This run uses the ASAP7 PDK with modified .lib files. The gates' delay, capacitance and power values were changed, so the results differ from those of the original ASAP7. The other PDK files (.lef, .gds, wire RC) are unchanged.

[src/rtl/adder_operand_loader_pkg.sv]
// Shared definitions for the adder lab: state encodings (also decoded by the
// LED display driver) and default widths.
package adder_operand_loader_pkg;

  localparam int unsigned WidthDefault = 4;
  localparam int unsigned CntWDefault  = 8;

  // Encodings are visible on the LEDs, so they must stay fixed.
  typedef enum logic [1:0] {
    StIdle  = 2'd0,
    StHaveA = 2'd1,
    StCalc  = 2'd2,
    StDone  = 2'd3
  } state_e;

  // States in which a load starts a new operation by capturing operand A.
  function automatic logic accepts_new_a(state_e s);
    return (s == StIdle) || (s == StDone);
  endfunction

endpackage

[src/rtl/adder_operand_loader.sv]
// Operand loader and result capture for the lab's external combinational adder.
// Two load pulses capture A then B; the following cycle registers the adder's
// {carry, sum} and updates the wrap-around operation and carry counters.
module adder_operand_loader
  import adder_operand_loader_pkg::*;
#(
  parameter int unsigned WIDTH = WidthDefault,
  parameter int unsigned CNT_W = CntWDefault
) (
  input  logic             clk,
  input  logic             rst,
  input  logic [WIDTH-1:0] din,
  input  logic             load,
  input  logic             clear,
  output logic [WIDTH-1:0] a_out,
  output logic [WIDTH-1:0] b_out,
  input  logic [WIDTH-1:0] sum_in,
  input  logic             carry_in,
  output logic [WIDTH:0]   result,
  output logic             result_valid,
  output logic             busy,
  output logic [1:0]       state,
  output logic [CNT_W-1:0] op_count,
  output logic [CNT_W-1:0] ovf_count
);

  state_e             state_q, state_d;
  logic [WIDTH-1:0]   a_q, a_d;
  logic [WIDTH-1:0]   b_q, b_d;
  logic [WIDTH:0]     res_q, res_d;
  logic               valid_q, valid_d;
  logic [CNT_W-1:0]   op_q, op_d;
  logic [CNT_W-1:0]   ovf_q, ovf_d;

  // State register; reset has priority over everything.
  always_ff @(posedge clk) begin
    if (rst) begin
      state_q <= StIdle;
    end else begin
      state_q <= state_d;
    end
  end

  // Next-state logic; clear wins over load, and load in StCalc is dropped.
  always_comb begin
    state_d = state_q;
    if (clear) begin
      state_d = StIdle;
    end else begin
      unique case (state_q)
        StIdle, StDone: if (load) state_d = StHaveA;
        StHaveA:        if (load) state_d = StCalc;
        StCalc:         state_d = StDone;
        default:        state_d = StIdle;
      endcase
    end
  end

  // Datapath next values, decoded from the current state and inputs.
  always_comb begin
    a_d     = a_q;
    b_d     = b_q;
    res_d   = res_q;
    valid_d = valid_q;
    op_d    = op_q;
    ovf_d   = ovf_q;
    if (clear) begin
      // Soft clear abandons the operation but keeps the statistics.
      a_d     = '0;
      b_d     = '0;
      res_d   = '0;
      valid_d = 1'b0;
    end else if (state_q == StCalc) begin
      // Operands have been stable for a full cycle, so the adder has settled.
      res_d   = {carry_in, sum_in};
      valid_d = 1'b1;
      op_d    = op_q + CNT_W'(1);
      ovf_d   = ovf_q + {{(CNT_W-1){1'b0}}, carry_in};
    end else if (load) begin
      if (accepts_new_a(state_q)) begin
        // Old result stays on display until the next addition overwrites it.
        a_d     = din;
        b_d     = '0;
        valid_d = 1'b0;
      end else if (state_q == StHaveA) begin
        b_d = din;
      end
    end
  end

  // Datapath registers, including counters, all zeroed by reset.
  always_ff @(posedge clk) begin
    if (rst) begin
      a_q     <= '0;
      b_q     <= '0;
      res_q   <= '0;
      valid_q <= 1'b0;
      op_q    <= '0;
      ovf_q   <= '0;
    end else begin
      a_q     <= a_d;
      b_q     <= b_d;
      res_q   <= res_d;
      valid_q <= valid_d;
      op_q    <= op_d;
      ovf_q   <= ovf_d;
    end
  end

  // Outputs are direct register views.
  always_comb begin
    a_out        = a_q;
    b_out        = b_q;
    result       = res_q;
    result_valid = valid_q;
    busy         = (state_q == StCalc);
    state        = state_q;
    op_count     = op_q;
    ovf_count    = ovf_q;
  end

endmodule

[config.mk]
export PLATFORM = asap7
export DESIGN_NAME = adder_operand_loader
export DESIGN_NICKNAME = d
export VERILOG_FILES = /design/src/rtl/adder_operand_loader_pkg.sv /design/src/rtl/adder_operand_loader.sv
export SDC_FILE = /design/constraint.sdc
export NUM_CORES = 1
export LEC_CHECK = 0
export BUFFER_PORTS_ARGS = -buffer_cell BUFx2_ASAP7_75t_R
export CAP_MARGIN = 40
export CELL_PAD_IN_SITES_DETAIL_PLACEMENT = 1
export CELL_PAD_IN_SITES_GLOBAL_PLACEMENT = 2
export CORE_MARGIN = 0.5
export CORE_UTILIZATION = 35
export CORNER = TC
export DETAILED_ROUTE_END_ITERATION = 8
export PLACE_DENSITY_LB_ADDON = 0.2
export SETUP_SLACK_MARGIN = 20.0
export SLEW_MARGIN = 30
export SYNTH_ARGS = -nofsm -noshare
export SYNTH_HDL_FRONTEND = slang
export SYNTH_SLANG_ARGS = --single-unit
export TC_NLDM_LIB_FILES = /design/modified/asap7sc7p5t_AO_RVT_TT_nldm_211120.lib /design/modified/asap7sc7p5t_INVBUF_RVT_TT_nldm_220122.lib /design/modified/asap7sc7p5t_OA_RVT_TT_nldm_211120.lib /design/modified/asap7sc7p5t_SIMPLE_RVT_TT_nldm_211120.lib /design/modified/asap7sc7p5t_SEQ_RVT_TT_nldm_220123.lib
[constraint.sdc]
# times in ps, capacitances in fF
create_clock -name clk -period 566 [get_ports clk]
set_input_delay 84.9 -clock clk [delete_from_list [all_inputs] [get_ports clk]]
set_output_delay 84.9 -clock clk [all_outputs]
set_load 3 [all_outputs]
[asap7_excerpts/config.mk]
# From asap7/config.mk (excerpt)
# The design's config.mk overrides what is set with ?=.
export DONT_USE_CELLS          = *x1p*_ASAP7* *xp*_ASAP7*
export DONT_USE_CELLS          += SDF* ICG*
export IO_PLACER_H             ?= M4
export IO_PLACER_V             ?= M5
export PLACE_DENSITY ?= 0.60
export MIN_ROUTING_LAYER       ?= M2
export MIN_CLK_ROUTING_LAYER   ?= M4
export MAX_ROUTING_LAYER       ?= M7
[asap7_excerpts/tech.lef]
# From asap7/lef/asap7_tech_1x_201209.lef (excerpt)
LAYER M2
  TYPE ROUTING ;
  DIRECTION HORIZONTAL ;
  WIDTH 0.018 ;
  PITCH 0.045 0.036 ;
END M2
LAYER M3
  TYPE ROUTING ;
  DIRECTION VERTICAL ;
  PITCH 0.036 ;
  WIDTH 0.018 ;
END M3
LAYER M4
  TYPE ROUTING ;
  DIRECTION HORIZONTAL ;
  PITCH 0.048 ;
  WIDTH 0.024 ;
END M4
LAYER M5
  TYPE ROUTING ;
  DIRECTION VERTICAL ;
  PITCH 0.048 ;
  WIDTH 0.024 ;
END M5
LAYER M6
  TYPE ROUTING ;
  DIRECTION HORIZONTAL ;
  PITCH 0.064 ;
  WIDTH 0.032 ;
END M6
LAYER M7
  TYPE ROUTING ;
  DIRECTION VERTICAL ;
  PITCH 0.064 ;
  WIDTH 0.032 ;
  TYPE ROUTING ;
  DIRECTION VERTICAL ;
END M7
# From asap7/lef/asap7sc7p5t_28_R_1x_220121a.lef (excerpt)
SITE asap7sc7p5t
  CLASS CORE ;
  SIZE 0.054 BY 0.270 ;
END asap7sc7p5t
[asap7_excerpts/setRC.tcl]
# From asap7/setRC.tcl (excerpt)
# kohm/um and fF/um, for estimates until the routed wires are extracted.
set_layer_rc -layer M2 -resistance 4.62311E-02 -capacitance 1.84542E-01
set_layer_rc -layer M3 -resistance 3.63251E-02 -capacitance 1.53955E-01
set_layer_rc -layer M4 -resistance 2.03083E-02 -capacitance 1.89434E-01
set_layer_rc -layer M5 -resistance 1.93005E-02 -capacitance 1.71593E-01
set_layer_rc -layer M6 -resistance 1.18619E-02 -capacitance 1.76146E-01
set_layer_rc -layer M7 -resistance 1.25311E-02 -capacitance 1.47030E-01
set_wire_rc -signal -resistance 3.23151E-02 -capacitance 1.73323E-01
set_wire_rc -clock -resistance 5.13971E-02 -capacitance 1.44549E-01
[asap7_excerpts/modified/cells.lib]
/* modified .lib: these are not the original PDK's values */
/* An excerpt, not the whole library; the values are the modified ones that the flow read. It holds,
   for a selection of cell families, the type with the most instances after synthesis of run 1. It
   also covers part of the worst setup path after layout of run 1. Some of that path's arcs have
   their delay table, with only the index points near the path's slews and loads. Further tables are
   examples, with their first few index points only. Units and nominal conditions, the same in each
   file, are given once. Other cells, attributes and tables are omitted. */
/* /design/modified/asap7sc7p5t_AO_RVT_TT_nldm_211120.lib (modified) */
library (asap7sc7p5t_AO_RVT_TT_nldm_211120) {
  delay_model : table_lookup;
  capacitive_load_unit (1,ff);
  leakage_power_unit : "1pW";
  time_unit : "1ps";
  voltage_unit : "1V";
  nom_voltage : 0.7;
  lu_table_template (delay_template_7x7_x1) {
    variable_1 : input_net_transition;
    variable_2 : total_output_net_capacitance;
  }
  cell (AO21x1_ASAP7_75t_R) {
    area : 0.08748;
    leakage_power () {
      value : 128.613;
    }
    pin (Y) {
      direction : output;
      function : "(A1 * A2) + (B)";
      timing () {
        related_pin : "A1";
        timing_sense : positive_unate;
        timing_type : combinational;
        cell_rise (delay_template_7x7_x1) {
          index_1 ("5, 10, 20");
          index_2 ("0.72, 1.44, 2.88");
          values ( \
            "9.59224, 11.475, 14.896", \
            "10.2296, 12.1114, 15.5294", \
            "11.4004, 13.2842, 16.7091" \
          );
        }
      }
    }
    pin (A1) {
      direction : input;
      capacitance : 0.517103;
      rise_capacitance : 0.517103;
      fall_capacitance : 0.509155;
    }
    pin (A2) {
      direction : input;
      capacitance : 0.530119;
      rise_capacitance : 0.530119;
      fall_capacitance : 0.529737;
    }
    pin (B) {
      direction : input;
      capacitance : 0.530785;
      rise_capacitance : 0.524994;
      fall_capacitance : 0.530785;
    }
  }
}
/* /design/modified/asap7sc7p5t_INVBUF_RVT_TT_nldm_220122.lib (modified) */
library (asap7sc7p5t_INVBUF_RVT_TT_nldm_211120) {
  lu_table_template (delay_template_7x7_x1) {
    variable_1 : input_net_transition;
    variable_2 : total_output_net_capacitance;
  }
  power_lut_template (power_template_7x7_x1) {
    variable_1 : input_transition_time;
    variable_2 : total_output_net_capacitance;
  }
  cell (BUFx2_ASAP7_75t_R) {
    area : 0.0729;
    leakage_power () {
      value : 110.505;
    }
    pin (Y) {
      direction : output;
      function : "A";
      timing () {
        related_pin : "A";
        timing_sense : positive_unate;
        timing_type : combinational;
        cell_fall (delay_template_7x7_x1) {
          index_1 ("5, 10, 20");
          index_2 ("2.88, 5.76");
          values ( \
            "17.6445, 21.96", \
            "19.0443, 23.3602", \
            "21.9917, 26.2527" \
          );
        }
      }
    }
    pin (A) {
      direction : input;
      capacitance : 0.491537;
      rise_capacitance : 0.491537;
      fall_capacitance : 0.491492;
    }
  }
  cell (INVx1_ASAP7_75t_R) {
    area : 0.04374;
    leakage_power () {
      value : 45.0197;
    }
    pin (Y) {
      direction : output;
      function : "!A";
      timing () {
        related_pin : "A";
        timing_sense : negative_unate;
        timing_type : combinational;
        cell_fall (delay_template_7x7_x1) {
          index_1 ("20, 40, 80");
          index_2 ("0.72, 1.44, 2.88");
          values ( \
            "6.67003, 8.82704, 12.1451", \
            "8.75754, 11.7629, 16.2249", \
            "11.456, 15.6538, 21.9098" \
          );
        }
      }
      internal_power () {
        related_pin : "A";
        rise_power (power_template_7x7_x1) {
          index_1 ("5, 10");
          index_2 ("0.72, 1.44");
          values ( \
            "0.188443, 0.193373", \
            "0.180167, 0.184819" \
          );
        }
      }
    }
    pin (A) {
      direction : input;
      capacitance : 0.68812;
      rise_capacitance : 0.68812;
      fall_capacitance : 0.687808;
    }
  }
  cell (INVx2_ASAP7_75t_R) {
    area : 0.05832;
    pin (Y) {
      direction : output;
      function : "!A";
      timing () {
        related_pin : "A";
        timing_sense : negative_unate;
        timing_type : combinational;
        cell_fall (delay_template_7x7_x1) {
          index_1 ("20, 40, 80, 160");
          index_2 ("5.76, 11.52");
          values ( \
            "11.9504, 18.1032", \
            "15.9928, 22.9436", \
            "21.5427, 30.8682", \
            "28.6493, 41.4396" \
          );
        }
      }
    }
    pin (A) {
      direction : input;
      capacitance : 1.32402;
      rise_capacitance : 1.32402;
      fall_capacitance : 1.32269;
    }
  }
}
/* /design/modified/asap7sc7p5t_OA_RVT_TT_nldm_211120.lib (modified) */
library (asap7sc7p5t_OA_RVT_TT_nldm_211120) {
  lu_table_template (delay_template_7x7_x1) {
    variable_1 : input_net_transition;
    variable_2 : total_output_net_capacitance;
  }
  power_lut_template (power_template_7x7_x1) {
    variable_1 : input_transition_time;
    variable_2 : total_output_net_capacitance;
  }
  cell (OA211x2_ASAP7_75t_R) {
    area : 0.11664;
    leakage_power () {
      value : 99.821;
    }
    pin (Y) {
      direction : output;
      function : "(A1 * B * C) + (A2 * B * C)";
      timing () {
        related_pin : "A1";
        timing_sense : positive_unate;
        timing_type : combinational;
        cell_rise (delay_template_7x7_x1) {
          index_1 ("5, 10");
          index_2 ("1.44, 2.88");
          values ( \
            "23.7048, 27.4773", \
            "24.9744, 28.7516" \
          );
        }
      }
      internal_power () {
        related_pin : "C";
        when : "(!A1 * A2 * B)";
        rise_power (power_template_7x7_x1) {
          index_1 ("5, 10, 20");
          index_2 ("1.44, 2.88, 5.76");
          values ( \
            "0.29922, 0.309048, 0.321606", \
            "0.296086, 0.306136, 0.319556", \
            "0.293854, 0.303133, 0.315746" \
          );
        }
      }
    }
    pin (A1) {
      direction : input;
      capacitance : 0.512497;
      rise_capacitance : 0.507279;
      fall_capacitance : 0.512497;
    }
    pin (A2) {
      direction : input;
      capacitance : 0.542753;
      rise_capacitance : 0.542484;
      fall_capacitance : 0.542753;
    }
    pin (B) {
      direction : input;
      capacitance : 0.413503;
      rise_capacitance : 0.413503;
      fall_capacitance : 0.406926;
    }
    pin (C) {
      direction : input;
      capacitance : 0.424677;
      rise_capacitance : 0.424677;
      fall_capacitance : 0.415649;
    }
  }
}
/* /design/modified/asap7sc7p5t_SIMPLE_RVT_TT_nldm_211120.lib (modified) */
library (asap7sc7p5t_SIMPLE_RVT_TT_nldm_211120) {
  lu_table_template (delay_template_7x7_x1) {
    variable_1 : input_net_transition;
    variable_2 : total_output_net_capacitance;
  }
  cell (AND3x1_ASAP7_75t_R) {
    area : 0.08748;
    leakage_power () {
      value : 56.4256;
    }
    pin (Y) {
      direction : output;
      function : "(A * B * C)";
      timing () {
        related_pin : "A";
        timing_sense : positive_unate;
        timing_type : combinational;
        cell_rise (delay_template_7x7_x1) {
          index_1 ("5, 10");
          index_2 ("0.72, 1.44");
          values ( \
            "17.9606, 21.0622", \
            "19.0232, 22.1635" \
          );
        }
      }
    }
    pin (A) {
      direction : input;
      capacitance : 0.524882;
      rise_capacitance : 0.524301;
      fall_capacitance : 0.524882;
    }
    pin (B) {
      direction : input;
      capacitance : 0.492183;
      rise_capacitance : 0.492183;
      fall_capacitance : 0.48158;
    }
    pin (C) {
      direction : input;
      capacitance : 0.491538;
      rise_capacitance : 0.491538;
      fall_capacitance : 0.479957;
    }
  }
  cell (NAND2x1_ASAP7_75t_R) {
    area : 0.08748;
    leakage_power () {
      value : 58.3907;
    }
    pin (Y) {
      direction : output;
      function : "(!A) + (!B)";
      timing () {
        related_pin : "A";
        timing_sense : negative_unate;
        timing_type : combinational;
        cell_rise (delay_template_7x7_x1) {
          index_1 ("20, 40, 80");
          index_2 ("2.88, 5.76");
          values ( \
            "16.474, 24.1586", \
            "21.5373, 29.2935", \
            "29.4479, 39.0924" \
          );
        }
      }
    }
    pin (A) {
      direction : input;
      capacitance : 1.0793;
      rise_capacitance : 1.0793;
      fall_capacitance : 1.03983;
    }
    pin (B) {
      direction : input;
      capacitance : 1.07946;
      rise_capacitance : 1.07784;
      fall_capacitance : 1.07946;
    }
  }
  cell (NOR2x1_ASAP7_75t_R) {
    area : 0.08748;
    leakage_power () {
      value : 63.1884;
    }
    pin (Y) {
      direction : output;
      function : "(!A * !B)";
      timing () {
        related_pin : "A";
        timing_sense : negative_unate;
        timing_type : combinational;
        cell_rise (delay_template_7x7_x1) {
          index_1 ("5, 10, 20");
          index_2 ("0.72, 1.44, 2.88");
          values ( \
            "5.41275, 7.04902, 10.2725", \
            "6.28966, 7.93885, 11.1791", \
            "7.68195, 9.51706, 12.7747" \
          );
        }
      }
    }
    pin (A) {
      direction : input;
      capacitance : 0.941278;
      rise_capacitance : 0.905918;
      fall_capacitance : 0.941278;
    }
    pin (B) {
      direction : input;
      capacitance : 0.956149;
      rise_capacitance : 0.956149;
      fall_capacitance : 0.953827;
    }
  }
  cell (OR2x2_ASAP7_75t_R) {
    area : 0.08748;
    leakage_power () {
      value : 114.141;
    }
    pin (Y) {
      direction : output;
      function : "(A) + (B)";
      timing () {
        related_pin : "A";
        timing_sense : positive_unate;
        timing_type : combinational;
        cell_rise (delay_template_7x7_x1) {
          index_1 ("5, 10");
          index_2 ("1.44, 2.88");
          values ( \
            "17.9425, 21.2142", \
            "19.6533, 22.9404" \
          );
        }
      }
    }
    pin (A) {
      direction : input;
      capacitance : 0.567523;
      rise_capacitance : 0.554913;
      fall_capacitance : 0.567523;
    }
    pin (B) {
      direction : input;
      capacitance : 0.583256;
      rise_capacitance : 0.583256;
      fall_capacitance : 0.581906;
    }
  }
  cell (XNOR2x2_ASAP7_75t_R) {
    area : 0.16038;
    leakage_power () {
      value : 132.461;
    }
    pin (Y) {
      direction : output;
      function : "(A * B) + (!A * !B)";
      timing () {
        related_pin : "A";
        timing_sense : positive_unate;
        timing_type : combinational;
        when : "B";
        cell_rise (delay_template_7x7_x1) {
          index_1 ("5, 10");
          index_2 ("1.44, 2.88, 5.76");
          values ( \
            "15.6409, 18.2805, 22.8136", \
            "16.4655, 19.1048, 23.6388" \
          );
        }
      }
    }
    pin (A) {
      direction : input;
      capacitance : 0.885116;
      rise_capacitance : 0.881238;
      fall_capacitance : 0.885116;
    }
    pin (B) {
      direction : input;
      capacitance : 0.855717;
      rise_capacitance : 0.855717;
      fall_capacitance : 0.760551;
    }
  }
}
/* /design/modified/asap7sc7p5t_SEQ_RVT_TT_nldm_220123.lib (modified) */
library (asap7sc7p5t_SEQ_RVT_TT_nldm_220123) {
  lu_table_template (delay_template_7x7) {
    variable_1 : input_net_transition;
    variable_2 : total_output_net_capacitance;
  }
  power_lut_template (passive_power_template_7x1) {
    variable_1 : input_transition_time;
  }
  cell (DFFHQNx1_ASAP7_75t_R) {
    area : 0.2916;
    leakage_power () {
      value : 158.519;
    }
    pin (QN) {
      direction : output;
      function : "IQN";
      timing () {
        related_pin : "CLK";
        timing_sense : non_unate;
        timing_type : rising_edge;
        cell_rise (delay_template_7x7) {
          index_1 ("20, 40");
          index_2 ("2.88, 5.76, 11.52");
          values ( \
            "48.5149, 58.4951, 76.221", \
            "52.5715, 62.5484, 80.2845" \
          );
        }
      }
    }
    pin (CLK) {
      direction : input;
      capacitance : 0.555441;
      rise_capacitance : 0.555126;
      fall_capacitance : 0.555441;
      internal_power () {
        when : "(!D * !QN)";
        fall_power (passive_power_template_7x1) {
          index_1 ("5, 10, 20");
          values ( \
            "1.02717, 1.02102, 1.01047" \
          );
        }
      }
    }
    pin (D) {
      direction : input;
      capacitance : 0.653822;
      rise_capacitance : 0.653822;
      fall_capacitance : 0.650176;
    }
    ff (IQN,IQNN) {
      clocked_on : "CLK";
      next_state : "!D";
    }
  }
}
Results with the modified .lib:
Cells and area after synthesis of run 1, for the excerpt's cell types:

Instances and area
* INVx1: count 35, total area 1.531 um2
* DFFHQNx1: count 32, total area 9.331 um2
* AO21x1: count 13, total area 1.137 um2
* OA211x2: count 12, total area 1.400 um2
* AND3x1: count 10, total area 0.875 um2
* NOR2x1: count 7, total area 0.612 um2
* NAND2x1: count 5, total area 0.437 um2
* OR2x2: count 5, total area 0.437 um2
* BUFx2: count 5, total area 0.364 um2
* XNOR2x2: count 2, total area 0.321 um2
* INVx2: count 2, total area 0.117 um2
* other types (13): count 43, total area 5.176 um2
* all cells: count 171, total area 21.739 um2

Worst setup path after layout of run 1, arc by arc:

Loads are pin plus wire capacitance. Wire resistance can move a delay away from a plain table lookup.

* path type: register to output
* launch clock arrival: 39.9 ps

Arcs
* DFFHQNx1: pins CLK to QN, transitions rise to rise, wire delay to the input 0.0 ps, input transition 24.7 ps, fanout 9, load 8.24 fF, arc delay 66.8 ps
* INVx2: pins A to Y, transitions rise to fall, wire delay to the input 0.4 ps, input transition 63.5 ps, fanout 12, load 8.23 fF, arc delay 22.3 ps
* NAND2x1: pins A to Y, transitions fall to rise, wire delay to the input 1.1 ps, input transition 29.2 ps, fanout 6, load 4.24 fF, arc delay 22.3 ps
* INVx1: pins A to Y, transitions rise to fall, wire delay to the input 0.4 ps, input transition 35.6 ps, fanout 2, load 1.21 fF, arc delay 10.2 ps
* BUFx2: pins A to Y, transitions fall to fall, wire delay to the input 0.0 ps, input transition 11.1 ps, fanout 1, load 3.18 fF, arc delay 19.7 ps

* arrival time: 183.4 ps
* data required time: 481.1 ps
* path slack: 297.7 ps

Results with the modified .lib:
==> impl_metrics.ini, run 1 <==
[clock_network]
cts-buffers-inserted = 5
htreeDepth = 2
ctsResizeCount = 0
postCtsHoldBufs = 0
cts_sinks = 32
cts_tree = built
path_clk_slew_ps = 26
clock_latency_ps = 40
clockRootBuffer = BUFx2
clk_path_buf_depth = 2
cts_setup_buffers = 0

[route]
drt_iter0_markers = 37
first_pass_iters = 2
routed_wl_um = 448
wire_per_inst_um = 1.653
ant_nets = 0
routed-via-count = 1630
drc_errors = 0
viasPerCell = 6.015

[worst_setup_path]
end_kind = output port
worstSetupStartpointType = register
path_class = reg2out
arrival_ps = 183
cp.required_ps = 481
rr_worst_depth = 4
rrSetupSlack_ps = 347
critical_path.max_fanout = 12

[global_route]
overflow = 0
grt_pass1_wl_um = 738
grt_pass1_vias = 1732
grt_max_degree = 17
groute.usage.overall = 0.07490

[min_path]
min_path_type = reg2reg
hold_depth = 2

[layout]
areaGrowthSynthToFinish_pct = 21.39
final_common_cell = BUFx2
finish.utilization = 0.4304
final_cell_mix = 50 x BUFx2, 35 x INVx1, 32 x DFFHQNx1
drive_gt1_frac = 0.4178
fillers = 411
fin_area_um2 = 26.39
nets = 228
diodes = 0

[yosys]
syn_avg_cell_area_um2 = 0.1271
synth-compound-area-share = 0.2327
syn_area_um2 = 21.74
synth_xor_area_frac = 0.01476
ys_seq_area_frac = 0.4292
synthAdderAreaFrac = 0
yosys_warnings = 1
syn_inst = 171
synth_comb_area_leader = compound AO/OA/AOI/OAI gates
syn_nets = 184
yosysUniqueCellTypes = 24
ys_seq_elements = 32
synthSimpleGateAreaFrac = 0.2160

[power_and_ir_drop]
peakVddDrop_v = 0.001185
cellLeakagePower_nw = 18.08
power-per-cell-area_nw_per_um2 = 6577

[timing]
clock_skew_ps = 2.538
hold_viol = 0
fmax_mhz = 3727
layout_min_cycle_time_ps = 268.3
max_slew_margin = 0.7639
slew_violations = 0
finalSetupViolCount = 0
tightest_slew_ps = 75.54
finalSetupTns_ps = 0
post-route-period-util = 0.4740
rsz0062_at_grt = no

[placement]
detailed_place_hpwl_um = 335.2
gp_congestion = 0.5245
place.port_buffers = 45
place_area_um2 = 26.03

[floorplanning]
core-area_um2 = 61.31
io_pins = 46
die_area_um2 = 78.87
start_util = 0.3546
row_count = 29
chipWidth_um = 8.881
fp.dieH_um = 8.881

[flow_run]
maxCapViolCount = 0

[outcome]
status = finished clean
[Yosys cell counts]
library cell / instances / share of area
AND2x2: 4 / 0.016
AND3x1: 10 / 0.040
AND3x2: 3 / 0.014
AND5x1: 4 / 0.021
AO21x1: 13 / 0.052
AO22x1: 4 / 0.024
AO31x2: 4 / 0.043
BUFx2: 5 / 0.017
BUFx3: 2 / 0.0080
BUFx6f: 1 / 0.0067
DFFHQNx1: 32 / 0.43
INVx1: 35 / 0.070
INVx2: 2 / 0.0054
NAND2x1: 5 / 0.020
NOR2x1: 7 / 0.028
OA211x2: 12 / 0.064
OA21x2: 6 / 0.028
OA31x2: 1 / 0.010
OAI21x1: 2 / 0.011
OR2x2: 5 / 0.020
OR3x1: 5 / 0.020
OR4x1: 3 / 0.014
OR5x1: 4 / 0.021
XNOR2x2: 2 / 0.015
[cell type report]
class	count	area (um^2)	area share
Tap cell	58	1.691	0.06409
Sequential cell	32	9.331	0.3536
Inverter	37	1.648	0.06243
Multi-Input combinational cell	94	10.07	0.3818
Timing Repair Buffer	45	3.281	0.1243
Clock buffer	5	0.3645	0.01381
[critical path: stages (launching register included)]
cell and delay, ps:
DFFHQNx1 67, INVx2 22, NAND2x1 22, INVx1 10, BUFx2 20
[state kept, by name (all words and copies together) (netlist names)]
register,count
state,2
ovf_count,8
b_out,4
a_out,4
op_count,8
result,5
result_valid,1
[metrics by stage]
stage	setup slack [ps]	std cells	hold slack (ps)	power, mW
after floorplan	351.8	171	49.44	0.1377
after global placement	323.4	266	52.07	0.1417
after detailed placement	321.8	266	53.13	0.1419
after CTS	295.3	271	52.61	0.1742
after global routing	286.1	271	53.87	0.1766
final	297.7	271	52.26	0.1736
[layer usage]
| layer | GRT usage | routed length (um) | vias up |
|---|---|---|---|
| M1 | - | - | 663 |
| M2 | 0.1508 | 175 | 862 |
| M3 | 0.1533 | 224 | 76 |
| M4 | 0.03446 | 28 | 29 |
| M5 | 0.02598 | 21 | 0 |
| M6 | 0 | 0 | 0 |
| M7 | 0 | 0 | - |
[path summary, 6_finish.rpt]
kind | start | endpoint
hold reg to reg | ovf_count[5]$_SDFFE_PP0P_ | ovf_count[5]$_SDFFE_PP0P_
setup reg to reg | state[0]$_SDFFE_PP0P_ | ovf_count[7]$_SDFFE_PP0P_
hold / removal | ovf_count[5]$_SDFFE_PP0P_ | ovf_count[5]$_SDFFE_PP0P_
setup / recovery | state[1]$_SDFFE_PP0P_ | busy
[cell families (layout without fill, tap and decap cells)]
group,count (synthesis),in the layout
AND/OR/NAND/NOR,50,50
AO/OA/AOI/OAI,42,42
buffers and inverters,45,87
XOR/XNOR,2,2
flip-flops,32,32
[power breakdown]
group	leakage, nW	internal [mW]	switching, mW
Combinational	13.0	0.00775	0.00636
Sequential	4.85	0.122	0.00106
Clock	0.276	0.0140	0.0229
Note: power is estimated with default switching activity, not from simulation.
==> run 2: changes to the inputs <==
--- a/config.mk
+++ b/config.mk
@@ -10,7 +10,7 @@
 export CELL_PAD_IN_SITES_DETAIL_PLACEMENT = 1
 export CELL_PAD_IN_SITES_GLOBAL_PLACEMENT = 2
 export CORE_MARGIN = 0.5
-export CORE_UTILIZATION = 35
+export CORE_UTILIZATION = 30
 export CORNER = TC
 export DETAILED_ROUTE_END_ITERATION = 8
 export PLACE_DENSITY_LB_ADDON = 0.2
==> constraint.sdc (replaced) <==
# times in ps, capacitances in fF
create_clock -name clk -period 220 [get_ports clk]
set_input_delay 33 -clock clk [delete_from_list [all_inputs] [get_ports clk]]
set_output_delay 33 -clock clk [all_outputs]
set_load 3 [all_outputs]
Results with the modified .lib:
==> impl_metrics.ini, run 2 (synthesis gave the netlist of run 1 again) <==
[timing]
rsz0062_at_grt = no
post-route-period-util = 0.8847
finalSetupViolCount = 0
clock_skew_ps = 2.942
finalSetupTns_ps = 0
fmax_mhz = 5138
tightest_slew_ps = 70.91
hold_viol = 0
whs_ps = 9.693
slew_violations = 0
layout_min_cycle_time_ps = 194.6
worst_slack_ps = 25.36
max_slew_margin = 0.7784

[route]
wl_m3_um = 235
drc_errors = 0
first_pass_iters = 3
routed-via-count = 1697
ant_nets = 0
viasPerCell = 5.892
drt_iter0_markers = 5
m4_length_um = 37
wire_per_inst_um = 1.639
m2Wirelength_um = 182
routed_wl_um = 472

[placement]
gp_congestion = 0.5176
place.port_buffers = 45
place_ws_ps = 20.41
detailed_place_hpwl_um = 358.4
place_area_um2 = 26.58

[floorplanning]
start_util = 0.3083
io_pins = 46
row_count = 31
chipWidth_um = 9.512
core-area_um2 = 70.51
die_area_um2 = 90.48
fp.dieH_um = 9.512

[layout]
final_common_cell = BUFx2
diodes = 0
areaGrowthSynthToFinish_pct = 27.77
fin_area_um2 = 27.77
drive_gt1_frac = 0.4558
nets = 238
final_cell_mix = 50 x BUFx2, 35 x INVx1, 31 x DFFHQNx1

[clock_network]
postCtsHoldBufs = 0
cts_sinks = 32
cts_tree = built
clockRootBuffer = BUFx2
clock_latency_ps = 41
path_clk_slew_ps = 27
clk_path_buf_depth = 2
htreeDepth = 2
cts-buffers-inserted = 5

[worst_setup_path]
cp.required_ps = 259
arrival_ps = 233
end_kind = register
critical_path.max_fanout = 8
path_class = reg2reg
worstSetupStartpointType = register

[global_route]
overflow = 0
grt_max_degree = 17
groute.usage.overall = 0.06710
grt_pass1_wl_um = 766
grt_pass1_vias = 1738

[outcome]
status = finished clean

[power_and_ir_drop]
peakVddDrop_v = 0.003754
cellLeakagePower_nw = 20.06
power-per-cell-area_nw_per_um2 = 18030

[flow_run]
maxCapViolCount = 0

[min_path]
min_path_type = in2reg
-- run 2: timing repair --
action                                  CTS  global route
endpoints found under the setup margin    2             2
pin swaps                                 1             1
setup buffers                             2             3
endpoints found under the hold margin     0             0
gates cloned                              0             0
gates resized for setup                   1             0
-- run 2: final cells by class --
| class | instances | area (um^2) |
|---|---|---|
| Clock buffer | 8 | 0.7436 |
| Fill cell | 463 | 42.73 |
| Inverter | 37 | 1.648 |
| Multi-Input combinational cell | 94 | 10.07 |
| Sequential cell | 32 | 9.346 |
| Tap cell | 62 | 1.808 |
| Timing Repair Buffer | 55 | 4.155 |
-- run 2: worst max-delay path, cell delays in order (launching register included) --
cell and delay (ps):
DFFHQNx1 43, BUFx3 16, INVx2 9, OR5x1 57
OR5x1 49, AND3x2 16
-- run 2: worst paths after layout --
| path | from | end | slack, ps | depth (start not counted) |
|---|---|---|---|---|
| min reg2reg | op_count[3]$_SDFFE_PP0P_ | op_count[3]$_SDFFE_PP0P_ | 54 | 2 |
| min | rst | ovf_count[5]$_SDFFE_PP0P_ | 10 | 3 |
| max reg2reg | state[0]$_SDFFE_PP0P_ | ovf_count[7]$_SDFFE_PP0P_ | 25 | 5 |
| max | state[0]$_SDFFE_PP0P_ | ovf_count[7]$_SDFFE_PP0P_ | 25 | 5 |
-- run 2: where the power goes --
group	switching [mW]	internal (mW)	leakage, nW
Sequential	0.00110	0.313	4.89
Combinational	0.0185	0.0224	14.5
Clock	0.0626	0.0834	0.691
Total	0.0822	0.418	20.1
-- run 2: per-stage QoR --
| stage | instances | total power, mW | util |
|---|---|---|---|
| after floorplan | 171 | 0.3542 | - |
| after global placement | 275 | 0.3659 | 0.3770 |
| after detailed placement | 275 | 0.3664 | 0.3770 |
| after CTS | 285 | 0.5020 | 0.3902 |
| after global routing | 288 | 0.5096 | 0.3939 |
| final | 288 | 0.5007 | 0.3939 |
-- run 2: metal layers --
metal | track usage | share of wire | vias up
M1 | - | - | 686
M2 | 0.1303 | 0.39 | 916
M3 | 0.1382 | 0.50 | 72
M4 | 0.03409 | 0.078 | 23
M5 | 0.02490 | 0.036 | 0
M6 | 0 | 0 | 0
M7 | 0 | 0 | -
==> run 3: changes to the inputs <==
--- a/config.mk
+++ b/config.mk
@@ -12,7 +12,9 @@
 export CORE_MARGIN = 0.5
 export CORE_UTILIZATION = 30
 export CORNER = TC
+export CTS_BUF_LIST = BUFx16f_ASAP7_75t_R
 export DETAILED_ROUTE_END_ITERATION = 8
+export GPL_ROUTABILITY_DRIVEN = 0
 export PLACE_DENSITY_LB_ADDON = 0.2
 export SETUP_SLACK_MARGIN = 20.0
 export SLEW_MARGIN = 30
Results with the modified .lib:
==> impl_metrics.ini, run 3 (synthesis gave the netlist of run 1 again) <==
[power_and_ir_drop]
power-per-cell-area_nw_per_um2 = 23920
peakVddDrop_v = 0.005921
cellLeakagePower_nw = 21.12

[timing]
post-route-period-util = 0.8733
finalSetupViolCount = 0
clock_skew_ps = 1.726
finalSetupTns_ps = 0
max_slew_margin = 0.7742
slew_violations = 0
layout_min_cycle_time_ps = 192.1
tightest_slew_ps = 72.25
hold_viol = 0
fmax_mhz = 5205
rsz0062_at_grt = no

[route]
routed-via-count = 1711
m4_length_um = 34
routed_wl_um = 473
drc_errors = 0
ant_nets = 0
m2Wirelength_um = 183
drt_iter0_markers = 7
wl_m3_um = 236
wire_per_inst_um = 1.660
first_pass_iters = 2
viasPerCell = 6.004

[layout]
drive_gt1_frac = 0.4395
final_common_cell = BUFx2
nets = 235
final_cell_mix = 45 x BUFx2, 37 x INVx1, 31 x DFFHQNx1
areaGrowthSynthToFinish_pct = 31.19
diodes = 0
fillers = 458
finalNonFillerCells = 285

[worst_setup_path]
r2r_start = ovf_count[1]$_SDFFE_PP0P_
critical_path.max_fanout = 6
end_kind = register
path_class = reg2reg
cpPeakStageDelay_ps = 61
cp.required_ps = 249
worstSetupStartpointType = register
crit_chain = OR2x2 > OR5x1 > OR5x1 > AND3x2
rr_worst_depth = 4
crit_top_cell = OR5x1
startpoint = ovf_count[1]$_SDFFE_PP0P_
arrival_ps = 221
slowest_stage = OR5x1

[flow_run]
maxCapViolCount = 0

[global_route]
groute.usage.overall = 0.06809
overflow = 0
grt_pass1_vias = 1772
grt_pass1_wl_um = 768
grt_max_degree = 17

[clock_network]
cts_sinks = 32
clk_path_buf_depth = 2
path_clk_slew_ps = 8
cts_tree = built
clock_latency_ps = 32
htreeDepth = 2
postCtsHoldBufs = 0
clockRootBuffer = BUFx16f
cts-buffers-inserted = 5

[placement]
placedCellCount = 275
place.port_buffers = 45
detailed_place_hpwl_um = 358.4

[min_path]
min-delay-start = rst
min_path_type = in2reg
hold_depth = 3

[floorplanning]
io_pins = 46
die_area_um2 = 90.48
start_util = 0.3083
chipWidth_um = 9.512
core-area_um2 = 70.51
row_count = 31
fp.dieH_um = 9.512

[outcome]
status = finished clean
run 3: cell count changes in the layout (fill, tap and decap cells not counted):
| cell | change |
|---|---|
| BUFx3 | -5 |
| INVx2 | +1 |
| BUFx16f | +5 |
| BUFx2 | -5 |
| BUFx10 | -1 |
| INVx1 | +2 |
run 3: where the power goes:
| group | leakage [nW] | switching [mW] | internal [mW] |
|---|---|---|---|
| Sequential | 4.89 | 0.00153 | 0.320 |
| Clock | 2.16 | 0.0797 | 0.242 |
| Combinational | 14.1 | 0.0180 | 0.0211 |
run 3: worst max-delay path: cells and delay by family, from the launching register on:
kind | cells | cell delay (ps)
flops | 1 | 39
simple gates | 4 | 150
run 3: layer usage:
layer | up-vias | part of all wire | global-route usage
M7 | - | 0 | 0
M6 | 0 | 0 | 0
M5 | 0 | 0.040 | 0.03065
M4 | 24 | 0.072 | 0.03547
M3 | 71 | 0.50 | 0.1378
M2 | 936 | 0.39 | 0.1295
M1 | 680 | - | -
run 3: cell type report:
cell class | instances | area, um^2 | area share
inverters | 37 | 1.648 | 0.05777
clock buffers | 5 | 1.604 | 0.05624
multi-input cells | 94 | 10.07 | 0.3533
well taps | 62 | 1.808 | 0.06339
flip-flops and latches | 32 | 9.346 | 0.3277
repair buffers | 52 | 3.893 | 0.1365
clock inverters | 3 | 0.1458 | 0.005112
run 3: worst paths after layout:
check / slack (ps) / to
worst min-delay path: 23 / ovf_count[5]$_SDFFE_PP0P_
worst max-delay path: 28 / ovf_count[7]$_SDFFE_PP0P_
worst max register to register: 28 / ovf_count[7]$_SDFFE_PP0P_
worst min register to register: 55 / op_count[3]$_SDFFE_PP0P_
run 3: metrics by stage:
| stage | total power [mW] | utilization | worst slack, ps | hold WS [ps] | area (um^2) |
|---|---|---|---|---|---|
| 5_1_grt | 0.6912 | 0.4045 | 24.17 | 22.95 | 28.52 |
| 2_1_floorplan | 0.3542 | - | 24.72 | 38.27 | 21.74 |
| 4_1_cts | 0.6836 | 0.4018 | 22.08 | 22.15 | 28.33 |
| 6_report | 0.6821 | 0.4045 | 27.87 | 22.75 | 28.52 |
| 3_3_place_gp | 0.3659 | 0.3770 | 22.72 | 52.24 | 26.58 |
| 3_5_place_dp | 0.3664 | 0.3770 | 20.41 | 53.92 | 26.58 |
run 3: repair_timing:
| item | 4_1_cts | 5_1_grt |
|---|---|---|
| endpoints found under the setup margin | 1 | 2 |
| setup buffers | 0 | 2 |
| pin swaps | 1 | 1 |
| gates resized for setup | 0 | 1 |
